### src/rtl/adder_metrics_pkg.sv
// Shared definitions for the approximate-adder error-metrics engine.
//   state_t   : run-control states (IDLE, RUN, DRAIN, DONE)
//   cnt_width : width of a counter that must hold 0..num_samples
//   acc_width : width of the absolute-error accumulator (never overflows)
package adder_metrics_pkg;

  typedef enum logic [1:0] {
    IDLE  = 2'd0,
    RUN   = 2'd1,
    DRAIN = 2'd2,
    DONE  = 2'd3
  } state_t;

  function automatic int cnt_width(input int num_samples);
    return $clog2(num_samples + 1);
  endfunction

  // Each sample adds at most 2^n - 1, so n extra bits over the count suffice.
  function automatic int acc_width(input int n, input int num_samples);
    return n + cnt_width(num_samples);
  endfunction

endpackage

### src/rtl/error_distance_unit.sv
// Stage 1 of the metrics pipeline: per-sample error distance.
// Ports:
//   clk, rst_n          : clock, synchronous active-low reset
//   i_valid             : sample accepted this cycle
//   i_exact, i_approx   : exact and approximate N-bit sums (unsigned)
//   o_ed                : |approx - exact|, registered
//   o_sed               : approx - exact as N+1-bit signed, registered
//   o_is_err, o_is_zero : ed != 0, exact == 0, registered
//   o_valid             : registered sample valid
module error_distance_unit #(
  parameter int N = 16
) (
  input  logic                clk,
  input  logic                rst_n,
  input  logic                i_valid,
  input  logic [N-1:0]        i_exact,
  input  logic [N-1:0]        i_approx,
  output logic [N-1:0]        o_ed,
  output logic signed [N:0]   o_sed,
  output logic                o_is_err,
  output logic                o_is_zero,
  output logic                o_valid
);

  logic [N-1:0]        w_ed;
  logic signed [N:0]   w_sed;

  logic                r_vld_p1;
  logic [N-1:0]        r_ed_p1;
  logic signed [N:0]   r_sed_p1;
  logic                r_is_err_p1;
  logic                r_is_zero_p1;

  // Zero-extending both operands by one bit keeps the difference exact.
  always_comb begin
    w_sed = $signed({1'b0, i_approx}) - $signed({1'b0, i_exact});
    w_ed  = (i_approx > i_exact) ? (i_approx - i_exact) : (i_exact - i_approx);
  end

  // ---- stage 1 register: valid is reset, data only loads on a valid sample
  always_ff @(posedge clk) begin
    if (!rst_n) begin
      r_vld_p1 <= 1'b0;
    end else begin
      r_vld_p1 <= i_valid;
    end
  end

  always_ff @(posedge clk) begin
    if (i_valid) begin
      r_ed_p1      <= w_ed;
      r_sed_p1     <= w_sed;
      r_is_err_p1  <= (w_ed != '0);
      r_is_zero_p1 <= (i_exact == '0);
    end
  end

  assign o_valid   = r_vld_p1;
  assign o_ed      = r_ed_p1;
  assign o_sed     = r_sed_p1;
  assign o_is_err  = r_is_err_p1;
  assign o_is_zero = r_is_zero_p1;

endmodule

### src/rtl/adder_error_monitor.sv
// Streaming error-metrics engine for approximate adders. Accepts
// (exact, approximate) sum pairs and accumulates the raw statistics for
// ER, MED, NMED and bias; host software does the final divisions.
// Ports:
//   clk, rst_n          : clock, synchronous active-low reset
//   start               : clears accumulators and begins a run (IDLE/DONE only)
//   in_valid / in_ready : sample handshake; unaccepted samples are dropped
//   exact_s, approx_s   : exact and approximate N-bit sums
//   busy, done          : run in progress / results final and stable
//   sample_cnt          : samples accepted this run
//   err_cnt, zero_cnt   : samples with error / with exact == 0
//   sum_ed, max_ed      : sum and maximum of |approx - exact|
//   sum_sed             : signed sum of (approx - exact), two's complement
module adder_error_monitor
  import adder_metrics_pkg::*;
#(
  parameter  int N           = 16,
  parameter  int NUM_SAMPLES = 10000000,
  localparam int CNT_W       = cnt_width(NUM_SAMPLES),
  localparam int ACC_W       = acc_width(N, NUM_SAMPLES)
) (
  input  logic             clk,
  input  logic             rst_n,
  input  logic             start,
  input  logic             in_valid,
  output logic             in_ready,
  input  logic [N-1:0]     exact_s,
  input  logic [N-1:0]     approx_s,
  output logic             busy,
  output logic             done,
  output logic [CNT_W-1:0] sample_cnt,
  output logic [CNT_W-1:0] err_cnt,
  output logic [CNT_W-1:0] zero_cnt,
  output logic [ACC_W-1:0] sum_ed,
  output logic [N-1:0]     max_ed,
  output logic [ACC_W:0]   sum_sed
);

  state_t r_state, w_state_nxt;

  logic                  w_accept;
  logic                  w_last;
  logic                  w_start_ok;

  logic                  w_vld_p1;
  logic [N-1:0]          w_ed_p1;
  logic signed [N:0]     w_sed_p1;
  logic                  w_is_err_p1;
  logic                  w_is_zero_p1;

  logic [CNT_W-1:0]      r_sample_cnt;
  logic [CNT_W-1:0]      r_err_cnt_p2;
  logic [CNT_W-1:0]      r_zero_cnt_p2;
  logic [ACC_W-1:0]      r_sum_ed_p2;
  logic [N-1:0]          r_max_ed_p2;
  logic signed [ACC_W:0] r_sum_sed_p2;

  assign w_accept   = in_valid && (r_state == RUN);
  assign w_last     = w_accept && (r_sample_cnt == CNT_W'(NUM_SAMPLES - 1));
  assign w_start_ok = start && ((r_state == IDLE) || (r_state == DONE));

  always_ff @(posedge clk) begin
    if (!rst_n) begin
      r_state <= IDLE;
    end else begin
      r_state <= w_state_nxt;
    end
  end

  // DRAIN waits for the last sample to leave stage 1, so done rises two
  // edges after the final accept with all accumulators already settled.
  always_comb begin
    w_state_nxt = r_state;
    in_ready    = 1'b0;
    busy        = 1'b0;
    done        = 1'b0;
    case (r_state)
      IDLE: begin
        if (start) w_state_nxt = RUN;
      end
      RUN: begin
        in_ready = 1'b1;
        busy     = 1'b1;
        if (w_last) w_state_nxt = DRAIN;
      end
      DRAIN: begin
        busy = 1'b1;
        if (!w_vld_p1) w_state_nxt = DONE;
      end
      DONE: begin
        done = 1'b1;
        if (start) w_state_nxt = RUN;
      end
      default: w_state_nxt = IDLE;
    endcase
  end

  // ---- stage 0: accept edge, sample counter
  always_ff @(posedge clk) begin
    if (!rst_n) begin
      r_sample_cnt <= '0;
    end else if (w_start_ok) begin
      r_sample_cnt <= '0;
    end else if (w_accept) begin
      r_sample_cnt <= r_sample_cnt + 1'b1;
    end
  end

  // ---- stage 1: error distance
  error_distance_unit #(
    .N (N)
  ) u_edu (
    .clk       (clk),
    .rst_n     (rst_n),
    .i_valid   (w_accept),
    .i_exact   (exact_s),
    .i_approx  (approx_s),
    .o_ed      (w_ed_p1),
    .o_sed     (w_sed_p1),
    .o_is_err  (w_is_err_p1),
    .o_is_zero (w_is_zero_p1),
    .o_valid   (w_vld_p1)
  );

  // ---- stage 2: accumulators
  // start is only honoured in IDLE/DONE, where stage 1 is always empty, so
  // clearing never collides with an in-flight sample.
  always_ff @(posedge clk) begin
    if (!rst_n || w_start_ok) begin
      r_err_cnt_p2  <= '0;
      r_zero_cnt_p2 <= '0;
      r_sum_ed_p2   <= '0;
      r_max_ed_p2   <= '0;
      r_sum_sed_p2  <= '0;
    end else if (w_vld_p1) begin
      r_err_cnt_p2  <= r_err_cnt_p2 + CNT_W'(w_is_err_p1);
      r_zero_cnt_p2 <= r_zero_cnt_p2 + CNT_W'(w_is_zero_p1);
      r_sum_ed_p2   <= r_sum_ed_p2 + ACC_W'(w_ed_p1);
      r_sum_sed_p2  <= r_sum_sed_p2 + (ACC_W + 1)'(w_sed_p1);
      if (w_ed_p1 > r_max_ed_p2) begin
        r_max_ed_p2 <= w_ed_p1;
      end
    end
  end

  assign sample_cnt = r_sample_cnt;
  assign err_cnt    = r_err_cnt_p2;
  assign zero_cnt   = r_zero_cnt_p2;
  assign sum_ed     = r_sum_ed_p2;
  assign max_ed     = r_max_ed_p2;
  assign sum_sed    = r_sum_sed_p2;

endmodule

### config.mk
export PLATFORM = ihp-sg13g2
export DESIGN_NAME = adder_error_monitor
export DESIGN_NICKNAME = d
export VERILOG_FILES = /design/src/rtl/adder_metrics_pkg.sv /design/src/rtl/error_distance_unit.sv /design/src/rtl/adder_error_monitor.sv
export SDC_FILE = /design/constraint.sdc
export NUM_CORES = 1
export LEC_CHECK = 0
export ABC_AREA = 1
export CAP_MARGIN = 30
export CORE_MARGIN = 20
export CORE_UTILIZATION = 45
export CTS_CLUSTER_DIAMETER = 40
export DETAILED_ROUTE_END_ITERATION = 10
export DONT_BUFFER_PORTS = 1
export PLACE_DENSITY = 0.64
export SLEW_MARGIN = 20
export SYNTH_ARGS = -nofsm -noshare
export SYNTH_HDL_FRONTEND = slang
export SYNTH_SLANG_ARGS = --single-unit
### constraint.sdc
create_clock -name clk -period 2.8 [get_ports clk]
set_clock_uncertainty 0.05 [all_clocks]
set_input_delay 0.84 -clock clk [delete_from_list [all_inputs] [get_ports clk]]
set_output_delay 0.84 -clock clk [all_outputs]
set_load 0.1 [all_outputs]
==> results summary <==
Data on the critical path arrives at its endpoint at 2.97 ns. The leakage power is 1460 nW. The final-stage net count is 2275.

The fraction of final layout cells sized beyond drive strength 1 came out at 12.4%. The sequential fraction of design power came out at 41.2%. In the routed design, unresolved DRC markers number 0. The latest clock arrival within the worst-skew pair came out at 0.32 ns.

The largest net degree at the start of global routing came out at 9. The largest single stage delay on the critical path is 0.20 ns. The detailed-route wire length per cell is 22.1 microns. The number of max-fanout violations in the final report is 0. The TritonCTS sink count came out at 206. During placement, the flow inserted port buffers numbering 0. The cell internal power dissipation is 0.00841 W.

The summed instance area of the synthesized netlist came out at 0.0230 sq mm. Setup repair after global routing could not meet its margin everywhere. Detailed placement finished with a half-perimeter wire length of 39700 microns. Relative to the synthesized area, the layout overhead comes to 28.8%. The number of optimization iterations in the first detailed-route pass is 4. The critical-path cell with the highest stage delay is sg13g2_dfrbpq_2. The aggregate negative setup slack came out at -0.0513 ns. The depth of the CTS H-tree came out at 3.

Of the total power, the clock network draws 39.1%. The average instance area after synthesis is 13.6 sq um. The TritonCTS buffer count came out at 57. IR analysis of the VDD net gives a maximum drop of 0.0107 V. The achievable frequency came out at 354 MHz.

The hold violation count in the final report came to 0. The top cell types in the final layout, fill and taps aside, are sg13g2_buf_1 (339), sg13g2_nor2_1 (240), sg13g2_tiehi (206), sg13g2_inv_1 (204), sg13g2_dfrbpq_1 (196). The maximum fanout encountered on the critical timing path is 3.

The register bit count reported by yosys is 206. The deepest clock path buffer count came out at 3. The number of standard cells in the final layout excluding fillers is 2275. The worst hold path stage count is 2. The count of inserted antenna diode cells is 0. The number of placed instances, taps included, is 2056. In this run the worst hold path is classified as reg2reg.

The initialized floorplan defines 59 standard-cell rows. The checks that failed: setup timing. The initial cell density of the core came out at 45.6%.

The via density per instance came out at 5.31. For this run, the number of Yosys warnings is 1. The setup path with the least slack is of type reg2reg. The instance count of the mapped netlist is 1689.

The worst slack on hold paths came out at 0.265 ns. The via count of the first global-routing pass is 11500. The cell at the root of the clock tree is sg13g2_buf_8.

Net switching is 26.5% of the power. The most frequent cell on the critical path is sg13g2_buf_1. Setup violations remaining at the end of the flow were counted as 2.

The count of antenna-violating nets left after detailed routing is 0. After floorplanning, the core was sized to cover 0.0503 sq mm. The overall global routing resource usage is 8.97%.

The shortest period the worst path allows is 2.83 ns. The clock-pin slew of the registers on the worst-case setup and hold paths came out at 0.02 ns. The number of antenna violations at the first check in global routing came out at 0.

The floorplan step set the die height to 266 microns. Synthesis instantiated 38 different standard cells from the library. The worst-case reg-to-reg path depth is 31. In this run the cell area measured after placement is 0.0255 sq mm. The sequential share of the synthesized area is 44.0%. The first routing iteration left 631 violations. The headroom to the max-slew limit is 78.7%. The total power of the final layout is 0.0114 W. During tapcell insertion the tool placed 0 well taps. The most frequent standard cell in the layout excluding fill and tap cells is sg13g2_buf_1. The die outline area is 0.0707 sq mm.

For the pin with the worst max-slew slack, the measured transition is 0.534 ns. For this block, the via count after detailed routing is 12100. The worst path setup slack after routing is -0.0283 ns. The cts-stage hold buffer count came out at 0. The worst setup path is launched from a flip-flop.

The count of final max-slew check failures is 0. The first global-routing pass estimated 75100 microns of wire. The analysis attributes to net switching a power of 0.00303 W.

The count of max-cap constraint violations came out at 0. The critical path required time is 2.94 ns. The flow ran to the end, but the final reports show violations. Dividing total power by cell area gives a power density of 387 mW/mm^2. The placer congestion estimate is 0.527. After detailed routing, the total wire length is 50200 microns. The combinational fraction of design power came out at 19.7%. The number of ports placed on the die boundary came out at 208. The part of the cycle the worst path needs is 101%. The overflow left after global routing came out at 0.

STA classifies the critical path endpoint as a flip-flop. TritonCTS built the clock tree. The final non-filler cell area is 0.0296 sq mm. The overall die width is 266 microns.
critical path: cells and delay by family, from the launching register on:
family | cells | cell delay, ns
AO/OA/AOI/OAI | 5 | 0.49
XOR/XNOR | 2 | 0.27
buffers and inverters | 23 | 1.59
flip-flops | 1 | 0.20
AND/OR/NAND/NOR | 1 | 0.08
cells by family (layout without fill, tap and decap cells):
kind of cell	after synthesis	after routing	share of synthesized area, %
AO/OA/AOI/OAI	344	344	13.9
buffers and inverters	317	698	9.59
flip-flops	206	206	44.0
multiplexers	1	1	0.0791
AND/OR/NAND/NOR	709	709	25.4
other	1	206	0.0316
XOR/XNOR	111	111	7.02
flip-flops by register name, indices dropped and copies added, names as in the netlist:
signal,count
sum_sed,41
zero_cnt,24
u_edu.o_sed,17
u_edu.o_is_err,1
u_edu.o_ed,15
r_state,2
u_edu.o_valid,1
err_cnt,24
sample_cnt,24
u_edu.o_is_zero,1
sum_ed,40
max_ed,16
worst paths after layout:
check | startpoint | end | slack (ns)
max reg2reg | u_edu.o_ed[1] | sum_ed[5] | -0.03
min | u_edu.o_sed[5] | u_edu.o_sed[5] | 0.26
min reg2reg | u_edu.o_sed[5] | u_edu.o_sed[5] | 0.26
max | u_edu.o_ed[1] | sum_ed[5] | -0.03
through the flow:
step	worst slack, ns	utilization (%)
5_1_grt	-0.247	58.8
3_3_place_gp	0.0172	50.7
4_1_cts	0.00000600	56.7
3_5_place_dp	-0.0869	50.7
6_report	-0.0283	58.8
2_1_floorplan	-0.182	-
synthesized netlist by cell type, drive strengths merged:
master	number	share of area [%]
or2	5	0.20
nand4	8	0.38
nand2b	16	0.66
xor2	38	2.4
and3	2	0.11
nor2	248	7.9
tiehi	1	0.032
inv	258	6.8
nor2b	28	1.2
nor3	98	4.0
mux2	1	0.079
buf	59	2.8
nor4	12	0.62
a21oi	170	6.8
and4	1	0.063
dfrbpq	206	44
o21ai	154	6.1
nand3b	2	0.11
nand2	247	8.6
a21o	6	0.33
a221oi	6	0.38
nand3	28	1.1
xnor2	73	4.6
a22oi	8	0.38
and2	14	0.55
layer usage:
metal	track usage [%]	wire length, microns	up-vias
Metal5	0	0	-
Metal1	-	-	6507
Metal3	13.6	20400	296
Metal4	0.0738	1920	0
Metal2	23.2	27900	5270
area by class of cell:
type | count | area [sq um]
clock inverter | 22 | 158
multi-input combinational | 1165 | 10900
clock buffer | 73 | 2840
inverter | 258 | 1570
sequential | 206 | 10100
tie | 206 | 1500
timing repair buffer | 345 | 2520
fill | 2775 | 20700
power groups by stage:
| stage | registers, W | clock network, W | logic, W |
|---|---|---|---|
| after floorplan | 0.00479 | 0 | 0.00167 |
| after global placement | 0.00474 | 0 | 0.00215 |
| after detailed placement | 0.00475 | 0 | 0.00218 |
| after CTS | 0.00472 | 0.00452 | 0.00220 |
| after global routing | 0.00476 | 0.00465 | 0.00253 |
| final | 0.00472 | 0.00447 | 0.00226 |
timing repair:
action / CTS / global route
setup buffers: 1 / 124
resized for setup: 1 / 45
endpoints found under the hold margin: 0 / 0
endpoints found under the setup margin: 2 / 30
pin swaps: 1 / 22
(Power assumes the default switching activity.)
